===== src/rtl/check_channel.sv =====
// Masked equality compare for one check channel; mask bit 0 marks a don't-care bit.
module check_channel #(
    parameter int WIDTH = 32
) (
    input  logic [WIDTH-1:0] dut,
    input  logic [WIDTH-1:0] expd,
    input  logic [WIDTH-1:0] mask,
    output logic             fail
);

    assign fail = |((dut ^ expd) & mask);

endmodule


===== config.mk =====
export PLATFORM = ihp-sg13g2
export DESIGN_NAME = check_channel
export DESIGN_NICKNAME = d
export VERILOG_FILES = /design/src/rtl/check_channel.sv
export SDC_FILE = /design/constraint.sdc
export NUM_CORES = 1
export LEC_CHECK = 0
export ABC_AREA = 1
export BUFFER_PORTS_ARGS = -buffer_cell sg13g2_buf_2
export CAP_MARGIN = 20
export CORE_AREA = 22 22 85 88
export DETAILED_ROUTE_END_ITERATION = 8
export DIE_AREA = 0 0 107 110
export PLACE_DENSITY = 0.67
export SYNTH_ARGS = -nofsm -noshare
export SYNTH_HDL_FRONTEND = slang
export SYNTH_SLANG_ARGS = --single-unit

===== constraint.sdc =====
create_clock -name vclk -period 1.64
set_input_delay 0.246 -clock vclk [all_inputs]
set_output_delay 0.246 -clock vclk [all_outputs]
set_load 0.05 [all_outputs]

===== ihp-sg13g2_excerpts/config.mk =====
# From ihp-sg13g2/config.mk (excerpt)
# The design's config.mk overrides what is set with ?=.
export DONT_USE_CELLS += \
sg13g2_lgcp_1 \
sg13g2_sighold \
sg13g2_slgcp_1 \
sg13g2_dfrbp_2
export MIN_ROUTING_LAYER    ?= Metal2
export MAX_ROUTING_LAYER    ?= Metal5

===== ihp-sg13g2_excerpts/tech.lef =====
# From ihp-sg13g2/lef/sg13g2_tech.lef (excerpt)
LAYER Metal1
  TYPE ROUTING ;
  DIRECTION HORIZONTAL ;
  PITCH 0.42 ;
  WIDTH 0.16 ;
END Metal1
LAYER Metal2
  TYPE ROUTING ;
  DIRECTION VERTICAL ;
  PITCH 0.48 ;
  WIDTH 0.20 ;
END Metal2
LAYER Metal3
  TYPE ROUTING ;
  DIRECTION HORIZONTAL ;
  PITCH 0.42 ;
  WIDTH 0.20 ;
END Metal3
LAYER Metal4
  TYPE ROUTING ;
  DIRECTION VERTICAL ;
  PITCH 0.48 ;
  WIDTH 0.20 ;
END Metal4
LAYER Metal5
  TYPE ROUTING ;
  DIRECTION HORIZONTAL ;
  PITCH 0.42 ;
  WIDTH 0.20 ;
END Metal5
# From ihp-sg13g2/lef/sg13g2_stdcell.lef (excerpt)
SITE CoreSite
  CLASS CORE ;
  SIZE 0.48 BY 3.78 ;
END CoreSite

===== ihp-sg13g2_excerpts/setRC.tcl =====
# From ihp-sg13g2/setRC.tcl (excerpt)
# Resistance in kohm and capacitance in pF, per um of wire. Final timing uses extracted values instead.
set_layer_rc -layer Metal2 -resistance 2.53519E-03 -capacitance 1.69121E-04
set_layer_rc -layer Metal3 -resistance 1.54329E-03 -capacitance 1.82832E-04
set_layer_rc -layer Metal4 -resistance 6.31424E-04 -capacitance 1.66454E-04
set_layer_rc -layer Metal5 -resistance 6.84051E-04 -capacitance 8.57431E-05
set_wire_rc -signal -resistance 2.07259E-03 -capacitance 1.73072E-04
set_wire_rc -clock -resistance 2.48603E-03 -capacitance 1.44812E-04

===== ihp-sg13g2_excerpts/cells.lib =====
/* An excerpt, not the whole library; the values are those that the flow read. Cells: for some kinds
   of gate, the type with the most instances after synthesis (run 1). Some cells of the worst setup
   path after synthesis (run 1) are included. Some of that path's arcs have their delay table, with
   only the index points near the path's slews and loads. Further tables are examples, with their
   first few index points only. Everything else is left out. */
/* ihp-sg13g2/lib/sg13g2_stdcell_typ_1p20V_25C.lib */
library (sg13g2_stdcell_typ_1p20V_25C) {
  delay_model : table_lookup;
  capacitive_load_unit (1,pf);
  leakage_power_unit : "1pW";
  time_unit : "1ns";
  voltage_unit : "1V";
  nom_temperature : 25;
  nom_voltage : 1.2;
  operating_conditions (sg13g2_stdcell_typ_1p20V_25C) {
    process : 1;
    temperature : 25;
    voltage : 1.2;
  }
  power_lut_template (POWER_7x7ds1) {
    variable_1 : input_transition_time;
    variable_2 : total_output_net_capacitance;
  }
  lu_table_template (TIMING_DELAY_7x7ds1) {
    variable_1 : input_net_transition;
    variable_2 : total_output_net_capacitance;
  }
  cell (sg13g2_inv_1) {
    area : 5.4432;
    cell_leakage_power : 63.0032;
    pin (Y) {
      direction : "output";
      function : "!(A)";
    }
    pin (A) {
      direction : "input";
      capacitance : 0.00286745;
    }
  }
  cell (sg13g2_nand2_1) {
    area : 7.2576;
    cell_leakage_power : 81.2456;
    pin (Y) {
      direction : "output";
      function : "!(A*B)";
      timing () {
        related_pin : "B";
        timing_sense : negative_unate;
        timing_type : combinational;
        cell_rise (TIMING_DELAY_7x7ds1) {
          index_1 ("0.0186, 0.0966, 0.174");
          index_2 ("0.001, 0.0234");
          values ( \
            "0.0264791, 0.090237", \
            "0.0522366, 0.133473", \
            "0.0659379, 0.1681" \
          );
        }
        cell_fall (TIMING_DELAY_7x7ds1) {
          index_1 ("0.0186, 0.0966");
          index_2 ("0.001, 0.0234, 0.039, 0.0648");
          values ( \
            "0.0350609, 0.128175, 0.191859, 0.297118", \
            "0.0596944, 0.16506, 0.229528, 0.335047" \
          );
        }
      }
      internal_power () {
        related_pin : "B";
        rise_power (POWER_7x7ds1) {
          index_1 ("0.0186, 0.0966, 0.174");
          index_2 ("0.001, 0.0234");
          values ( \
            "0.00191815, 0.00206323", \
            "0.00176814, 0.00192937", \
            "0.00188254, 0.00186873" \
          );
        }
      }
    }
    pin (A) {
      direction : "input";
      capacitance : 0.00288593;
    }
    pin (B) {
      direction : "input";
      capacitance : 0.00297812;
    }
  }
  cell (sg13g2_nor2_1) {
    area : 7.2576;
    cell_leakage_power : 82.9235;
    pin (Y) {
      direction : "output";
      function : "!(A+B)";
      timing () {
        related_pin : "A";
        timing_sense : negative_unate;
        timing_type : combinational;
        cell_rise (TIMING_DELAY_7x7ds1) {
          index_1 ("0.0186, 0.0966");
          index_2 ("0.001, 0.0234");
          values ( \
            "0.0419479, 0.172917", \
            "0.0656106, 0.20404" \
          );
        }
      }
    }
    pin (A) {
      direction : "input";
      capacitance : 0.00304068;
    }
    pin (B) {
      direction : "input";
      capacitance : 0.00291906;
    }
  }
  cell (sg13g2_or2_1) {
    area : 9.072;
    pin (X) {
      direction : "output";
      function : "(A+B)";
      timing () {
        related_pin : "A";
        timing_sense : positive_unate;
        timing_type : combinational;
        cell_fall (TIMING_DELAY_7x7ds1) {
          index_1 ("0.0186, 0.0966, 0.174");
          index_2 ("0.001, 0.0234");
          values ( \
            "0.0927283, 0.157376", \
            "0.122088, 0.187558", \
            "0.142595, 0.209748" \
          );
        }
      }
    }
    pin (A) {
      direction : "input";
      capacitance : 0.00246875;
    }
    pin (B) {
      direction : "input";
      capacitance : 0.00229712;
    }
  }
  cell (sg13g2_xor2_1) {
    area : 14.5152;
    cell_leakage_power : 184.817;
    pin (X) {
      direction : "output";
      function : "(A^B)";
    }
    pin (A) {
      direction : "input";
      capacitance : 0.00574527;
    }
    pin (B) {
      direction : "input";
      capacitance : 0.00513561;
    }
  }
}

Word level (Yosys, flattened, before mapping)
Index checks and enable logic that the tools add are counted.

Bitwise gates (word level): 2. Reduce and logical (&&, ||, !) cells: 1.

Operator list (number): $and A32 B32 Y32 (1); $reduce_or A32 Y1 (1); $xor A32 B32 Y32 (1).

Bits in registers: 0. Input port bits: 96. Output and inout port bits: 1. Logic and storage cells: 3.

Depth between registers and ports, before layout
Gate-level depths: netlist (run 1).

Depth after elaboration: 3. Depth in mapped cells: 8. Mapped depth without buffers: 8.

Worst setup path after synthesis (run 1)
No wires, ideal clock.

Path type: input to output. Start: input dut[3]. End: output fail. Data arrival time: 0.840 ns. Required time: 1.394 ns. Setup slack: 0.554 ns. Cell stages on the path: 7. Buffers on the path: 0. Cell sequence: or2_1 nand2_1 nand2_1 nor2_1 nand2_1 nor2_1 nand2_1.

Word-level cells in the longest chain between the ends: 3.

RTL lines: start: declaration (line 5) `input logic [WIDTH-1:0] dut,`; $xor A32 B32 Y32 (line 11) `assign fail = |((dut ^ expd) & mask);`; $and A32 B32 Y32 (line 11); $reduce_or A32 Y1 (line 11); end: declaration (line 8) `output logic fail`.

Every way passes these cells.

Worst setup path in the final report (run 1)
Start: input dut[25]. End: output fail.

Same word-level chain as after synthesis.

Cells and area after synthesis (run 1), for the excerpt's cell types
Instances and area: nand2_1 (number 54, total area 391.9 um2); inv_1 (number 16, total area 87.1 um2); xor2_1 (number 14, total area 203.2 um2); nor2_1 (number 11, total area 79.8 um2); or2_1 (number 8, total area 72.6 um2); other types (6) (number 24, total area 225.0 um2); total (number 127, total area 1059.6 um2).

Slew, load and delay along the worst setup path after synthesis (run 1)
No wires, ideal clock.

Path type: input to output. Input arrival: 0.2460 ns.

Arc by arc: or2_1 (arc A to X, edges fall to fall, input slew 0.0000 ns, output load 0.0029 pF, arc delay 0.0911 ns); nand2_1 (arc B to Y, edges fall to rise, input slew 0.0273 ns, output load 0.0031 pF, arc delay 0.0355 ns); nand2_1 (arc B to Y, edges rise to fall, input slew 0.0277 ns, output load 0.0031 pF, arc delay 0.0467 ns); nor2_1 (arc A to Y, edges fall to rise, input slew 0.0323 ns, output load 0.0031 pF, arc delay 0.0585 ns); nand2_1 (arc B to Y, edges rise to fall, input slew 0.0465 ns, output load 0.0031 pF, arc delay 0.0529 ns); nor2_1 (arc A to Y, edges fall to rise, input slew 0.0352 ns, output load 0.0031 pF, arc delay 0.0594 ns); nand2_1 (arc B to Y, edges rise to fall, input slew 0.0466 ns, output load 0.0500 pF, arc delay 0.2503 ns).

Data arrival time: 0.8403 ns. Required time: 1.3940 ns. Setup slack: 0.5537 ns.

==> results.cfg, run 1 <==
[status]
run_status = finished, final reports clean

[global_routing]
grt_pass1_wl_um = 6690
grt_start_max_net_pins = 3
antenna_found_initial = 0
grt_overflow = 0
grt_pass1_vias = 985
grt.total_usage = 0.0524

[power]
top_power_group = combinational logic
p_leak_nw = 138
pwr-share-comb = 0.999
p_total_uw = 152
p_switching_uw = 56.4
p_int_uw = 95.8
ir_drop_v = 0.00117
p_comb_uw = 152
power.density_nw_per_um2 = 78.6
switching_share = 0.370
seq_cell_power_uw = 0
seqPwrFrac = 0

[timing]
finalMaxSlewViolations = 0
hold_viol_final = 0
drv_fanout = 0
tightestPinTransition_ps = 122
finalSetupViolCount = 0
maxSlewHeadroom = 0.952
fin_crit_ps = 1130
whs_ps = 901
fin_crit_sh = 0.688
fmax_mhz = 886
rsz0062_at_grt = false
fin_setup_tns_ps = 0

[logic_synthesis]
ys_seq_area_frac = 0
yosysWarnings = 0
syn_avg_cell_area_sq_um = 8.34
syn-num-nets = 223
postSynthCellCount = 127
synth_area_sq_um = 1060
yosys-top-cells-area = nand2_1 (37%), xor2_1 (19%), nand3_1 (13%)
synth_cell_type_count = 11
yosysTopAreaCell = nand2_1
yosysTopAreaCellShare = 0.370

[worst_hold_path]
hold_path_depth = 8
min_from = mask[28]
min_path_type = input port to output pin
whs_endpoint = fail

[final_layout]
fin_cells = 224
layout_commonest_cell = buf_2
drive_gt1_frac = 0.438
final-seq-area_sq_um = 0
antenna_cells = 0
clock_buffers = 0
seq_cell_count = 0
nets = 322
layout_common_cells = buf_2 (97), nand2_1 (54), inv_1 (16)
syn2layout_area_growth_pct = 83.0
fin_area_sq_um = 1940

[floorplan]
die_y_um = 110
n_tap_cell = 0
fp.dieArea_sq_um = 11800
io_pins = 97
start_util = 0.262
core_sq_um = 4040
fp-row-count = 17
die_width_um = 107

[worst_setup_path]
end_kind = output pin
crit_fanout = 1
cp.required_ps = 1390
crit_chain = buf_2 > xor2_1 > nand2_1 > nand2_1 > nor2_1 > nand2_2 > nor2_1 > nand2_1 > buf_2
cpPeakStageDelay_ps = 140
start_kind = input port
crit_family = simple AND/OR/NAND/NOR gates
cp_slowest_cell = buf_2
crit_buf_inv = 2
crit_top_cell = nand2_1
arrival_ps = 880
worstSetupPathType = input port to output pin

[place]
place_area_sq_um = 1940
place.detailed.hpwl_um = 4390
port_buffers = 97
placed_cells = 224
routabilityCongestion = 0.582

[clock_tree]
cts_resized = 0
cts_hold_buf = 0
post_cts.repair.setup_buffers = 0

[routing]
remaining_drc_errors = 0
drtPass1Iterations = 3
first_iter_violations = 36
wirelength_um = 4530
drtAntennaViolNets = 0
wire_per_inst_um = 20.2
vias_per_cell = 4.04
vias = 906

[run]
maxCapViolCount = 0
[per-stage QoR]
stage          setup WS [ps]   util
5_1_grt                  396  0.480
2_1_floorplan            554      -
3_5_place_dp             497  0.480
4_1_cts                  495  0.480
6_report                 511  0.480
3_3_place_gp             492  0.480
[tightest hold or removal path, delay by kind of cell]
| family | cells | cell delay [ps] |
|---|---|---|
| AND/OR/NAND/NOR | 6 | 220 |
| buffers and inverters | 2 | 190 |
[worst max-delay path by stage]
| stage | start | end | slack [ps] | cells after the start |
|---|---|---|---|---|
| global placement | dut[26] | fail | 490 | 9 |
| finish | dut[25] | fail | 510 | 9 |
| detailed placement | expd[22] | fail | 500 | 10 |
| CTS | dut[26] | fail | 490 | 9 |
| floorplan | dut[3] | fail | 550 | 7 |
| global route | expd[19] | fail | 400 | 10 |
[final cells by class]
cell class	count	area (sq um)
Fill cell	280	2100
Multi-Input combinational cell	111	973
Timing Repair Buffer	97	880
Inverter	16	87.1
[cell usage after synthesis]
cell / instances
xor2_1: 14
o21ai_1: 1
nand2b_1: 4
nand2_1: 54
nand3_1: 15
inv_1: 16
a21oi_1: 2
or2_1: 8
nand2_2: 1
nor2_1: 11
xnor2_1: 1
[cell families (layout without fill, tap and decap cells)]
kind of cell | after synthesis | after routing | share of synthesized area
AOI/OAI and AO/OA | 3 | 3 | 0.0257
xor gates and xnor gates | 15 | 15 | 0.205
buffers and inverters | 16 | 113 | 0.0822
and+or+nand+nor | 93 | 93 | 0.687
[power groups by stage]
stage / combinational [mW] / sequential (mW) / clock (mW)
2_1_floorplan: 0.0635 / 0 / 0
3_3_place_gp: 0.151 / 0 / 0
3_5_place_dp: 0.153 / 0 / 0
4_1_cts: 0.153 / 0 / 0
5_1_grt: 0.172 / 0 / 0
[metal layers]
metal | track usage | wire [um] | part of all wire | vias to the layer above
Metal1 | - | - | - | 577
Metal2 | 0.137 | 2650 | 0.59 | 329
Metal3 | 0.0790 | 1880 | 0.41 | 0
Metal4 | 0 | 0 | 0 | 0
Metal5 | 0 | 0 | 0 | -
No activity file was read; power rests on OpenSTA's default activity.
==> inputs of run 2 (changes only) <==
==> constraint.sdc (replaced) <==
create_clock -name vclk -period 1.2
set_input_delay 0.18 -clock vclk [all_inputs]
set_output_delay 0.18 -clock vclk [all_outputs]
set_load 0.05 [all_outputs]
==> results.cfg, run 2 (same netlist as run 1, synthesis figures left out) <==
[worst_setup_path]
arrival_ps = 820
start_kind = input port
critPathLaunch = dut[25]
cp.required_ps = 1020
crit_fanout = 1
worstSetupPathType = input port to output pin
end_kind = output pin
crit_path_end = fail

[power]
seqPwrFrac = 0
pwr-share-comb = 0.999
top_power_group = combinational logic
ir_drop_v = 0.00138
power.density_nw_per_um2 = 107
p_switching_uw = 77.0
seq_cell_power_uw = 0
switching_share = 0.370
p_comb_uw = 208
p_leak_nw = 135
p_int_uw = 131

[global_routing]
grt_pass1_wl_um = 6640
grt_start_max_net_pins = 3
grt_pass1_vias = 964
antenna_found_initial = 0
grt_overflow = 0
grt.total_usage = 0.0521

[routing]
drtPass1Iterations = 4
vias_per_cell = 4.04
first_iter_violations = 16
drtAntennaViolNets = 0
remaining_drc_errors = 0
vias = 904
wire_per_inst_um = 20.3
wirelength_um = 4550

[timing]
tightestPinTransition_ps = 122
rsz0062_at_grt = false
fin_setup_tns_ps = 0
fin_crit_ps = 1000
finalSetupViolCount = 0
fin_ws_ps = 195
finalMaxSlewViolations = 0
maxSlewHeadroom = 0.952
hold_viol_final = 0
fmax_mhz = 995
fin_crit_sh = 0.837
drv_fanout = 0

[place]
place.detailed.hpwl_um = 4410
port_buffers = 97
pre_cts_slack_ps = 185
routabilityCongestion = 0.583

[final_layout]
final.fill_count = 306
drive_gt1_frac = 0.438
clock_buffers = 0
nets = 322
final-seq-area_sq_um = 0
seq_cell_count = 0
layout_common_cells = buf_2 (97), nand2_1 (54), inv_1 (16)
layout_commonest_cell = buf_2
multiInputGateArea_sq_um = 973
syn2layout_area_growth_pct = 83.0
antenna_cells = 0

[floorplan]
fp.dieArea_sq_um = 11800
io_pins = 97
core_sq_um = 4040
n_tap_cell = 0
start_util = 0.262
die_y_um = 110
die_width_um = 107
fp-row-count = 17

[worst_hold_path]
min_path_type = input port to output pin
hold_path_depth = 8

[clock_tree]
cts_hold_buf = 0
post_cts.repair.setup_buffers = 0
cts_resized = 0

[status]
run_status = finished, final reports clean

[run]
maxCapViolCount = 0
-- run 2: per-layer routing --
metal,GRT usage,up-vias,wire length (um)
Metal1,-,577,-
Metal2,0.135,325,2620
Metal3,0.0796,2,1900
Metal4,0,0,23
Metal5,0,-,0
-- run 2: power by group through the flow --
| stage | registers [mW] | logic, mW | clock network [mW] |
|---|---|---|---|
| 4_1_cts | 0 | 0.209 | 0 |
| 5_1_grt | 0 | 0.234 | 0 |
| 3_3_place_gp | 0 | 0.206 | 0 |
| 2_1_floorplan | 0 | 0.0868 | 0 |
| 3_5_place_dp | 0 | 0.209 | 0 |
-- run 2: per-stage QoR --
stage / cells / area, sq um / hold WS, ps / power [mW] / utilization
final: 224 / 1940 / 772 / 0.208 / 0.480
after global routing: 224 / 1940 / 829 / 0.234 / 0.480
after CTS: 224 / 1940 / 775 / 0.209 / 0.480
after detailed placement: 224 / 1940 / 771 / 0.209 / 0.480
after global placement: 224 / 1940 / 774 / 0.206 / 0.480
after floorplan: 127 / 1060 / 679 / 0.0868 / -
-- run 2: critical path, stage by stage --
cell and delay (ps):
buf_2 60, xor2_1 100, nand2_1 40, nand2_1 50
nor2_1 80, nand2_2 60, nor2_1 50, nand2_1 60
buf_2 140
-- run 2: worst min path at each step --
stage / slack, ps / end / start
2_1_floorplan: 680 / fail / mask[29]
4_1_cts: 780 / fail / mask[17]
6_report: 770 / fail / mask[17]
3_5_place_dp: 770 / fail / mask[17]
5_1_grt: 830 / fail / mask[15]
3_3_place_gp: 770 / fail / mask[17]
-- run 2: area by class of cell --
class / instances / area share
inverter: 16 / 0.0449
timing repair buffer: 97 / 0.454
multi-input combinational: 111 / 0.501
==> inputs of run 3 (changes only) <==
--- a/config.mk
+++ b/config.mk
@@ -11,7 +11,7 @@
 export CORE_AREA = 22 22 85 88
 export DETAILED_ROUTE_END_ITERATION = 8
 export DIE_AREA = 0 0 107 110
-export PLACE_DENSITY = 0.67
+export PLACE_DENSITY = 0.7
 export SYNTH_ARGS = -nofsm -noshare
 export SYNTH_HDL_FRONTEND = slang
 export SYNTH_SLANG_ARGS = --single-unit
==> constraint.sdc (replaced) <==
create_clock -name vclk -period 0.9
set_input_delay 0.135 -clock vclk [all_inputs]
set_output_delay 0.135 -clock vclk [all_outputs]
set_load 0.05 [all_outputs]
==> results.cfg, run 3 (same netlist as run 1, synthesis figures left out) <==
[place]
place_area_sq_um = 1940
place.detailed.hpwl_um = 4280
placed_cells = 224
routabilityCongestion = 0.574
port_buffers = 97

[floorplan]
n_tap_cell = 0
fp.dieArea_sq_um = 11800
start_util = 0.262
fp-row-count = 17
core_sq_um = 4040
die_y_um = 110
io_pins = 97
die_width_um = 107

[worst_setup_path]
start_kind = input port
arrival_ps = 730
crit_chain = buf_2 > xor2_1 > nand2_1 > nand2_2 > nor2_2 > nand2_2 > nor2_2 > nand2_2 > buf_8
worstSetupPathType = input port to output pin
crit_buf_inv = 2
cpPeakStageDelay_ps = 100
crit_top_cell = nand2_2
crit_family = simple AND/OR/NAND/NOR gates
crit_path_end = fail
cp.required_ps = 760
crit_fanout = 1
critPathLaunch = dut[17]
critical_path_depth = 9
end_kind = output pin
cp_slowest_cell = xor2_1

[power]
seqPwrFrac = 0
p_leak_nw = 135
pwr-share-comb = 1.000
p_total_uw = 299
p_switching_uw = 114
top_power_group = combinational logic
switching_share = 0.382
p_comb_uw = 299
power.density_nw_per_um2 = 147
seq_cell_power_uw = 0
ir_drop_v = 0.00218
p_int_uw = 184

[timing]
fin_crit_ps = 869
finalMaxSlewViolations = 0
hold_viol_final = 0
fmax_mhz = 1150
finalSetupViolCount = 0
whs_ps = 619
fin_setup_tns_ps = 0
maxSlewHeadroom = 0.960
drv_fanout = 0
rsz0062_at_grt = true
fin_crit_sh = 0.966
tightestPinTransition_ps = 101

[final_layout]
antenna_cells = 0
seq_cell_count = 0
fin_area_sq_um = 2030
final.fill_count = 278
clock_buffers = 0
fin_cells = 224
nets = 322
layout_commonest_cell = buf_2
drive_gt1_frac = 0.509
final-seq-area_sq_um = 0
syn2layout_area_growth_pct = 91.3
layout_common_cells = buf_2 (95), nand2_1 (47), inv_1 (16)

[routing]
vias = 916
wl_metal4_um = 5
remaining_drc_errors = 0
drt-metal2-wl_um = 2380
first_iter_violations = 15
wirelength_um = 4420
wl_metal3_um = 2040
vias_per_cell = 4.09
drtPass1Iterations = 3
wire_per_inst_um = 19.7
drtAntennaViolNets = 0

[global_routing]
grt_pass1_wl_um = 6240
grt_start_max_net_pins = 3
grt.total_usage = 0.0489
grt_overflow = 0
antenna_found_initial = 0
grt_pass1_vias = 942

[clock_tree]
post_cts.repair.setup_buffers = 0
cts_hold_buf = 0

[status]
run_status = finished, final reports clean

[worst_hold_path]
min_path_type = input port to output pin
hold_path_depth = 8

[run]
maxCapViolCount = 0
-- run 3: cell types whose count changed in the layout (fill, tap and decap cells not counted) --
cell	delta
nand2_1	-7
buf_8	+2
buf_2	-2
nor2_2	+9
nand2_2	+7
nor2_1	-9
-- run 3: layer usage --
layer	vias up	track usage	share of wire
Metal5	-	0	0
Metal2	337	0.115	0.54
Metal3	2	0.0838	0.46
Metal4	0	0	0.0011
Metal1	577	-	-
-- run 3: final cells by class --
class	instances	area, sq um	share of cell area
repair buffers	97	909	0.449
multi-input cells	111	1030	0.509
inverters	16	87.1	0.0430
-- run 3: metrics by stage --
stage                      util  worst slack [ps]
after floorplan               -              35.7
after global placement    0.480             -34.8
after detailed placement  0.480             -36.1
after CTS                 0.490              4.18
after global routing      0.502             -35.5
final                     0.502              30.6
-- run 3: how the worst min path moves through the flow --
stage | start | endpoint | slack (ps)
2_1_floorplan | mask[29] | fail | 590
3_3_place_gp | mask[27] | fail | 680
3_5_place_dp | mask[15] | fail | 680
4_1_cts | mask[15] | fail | 630
5_1_grt | mask[9] | fail | 660
6_report | mask[14] | fail | 620
-- run 3: repair_timing --
| item | CTS | global route |
|---|---|---|
| endpoints found under the hold margin | 0 | 0 |
| endpoints found under the setup margin | 1 | 1 |
| gates resized for setup | 9 | 10 |
| pin swaps | 5 | 6 |
-- run 3: power by group through the flow --
| stage | registers [mW] | logic [mW] | clock network, mW |
|---|---|---|---|
| global route | 0 | 0.332 | 0 |
| floorplan | 0 | 0.116 | 0 |
| CTS | 0 | 0.286 | 0 |
| global placement | 0 | 0.275 | 0 |
| detailed placement | 0 | 0.278 | 0 |
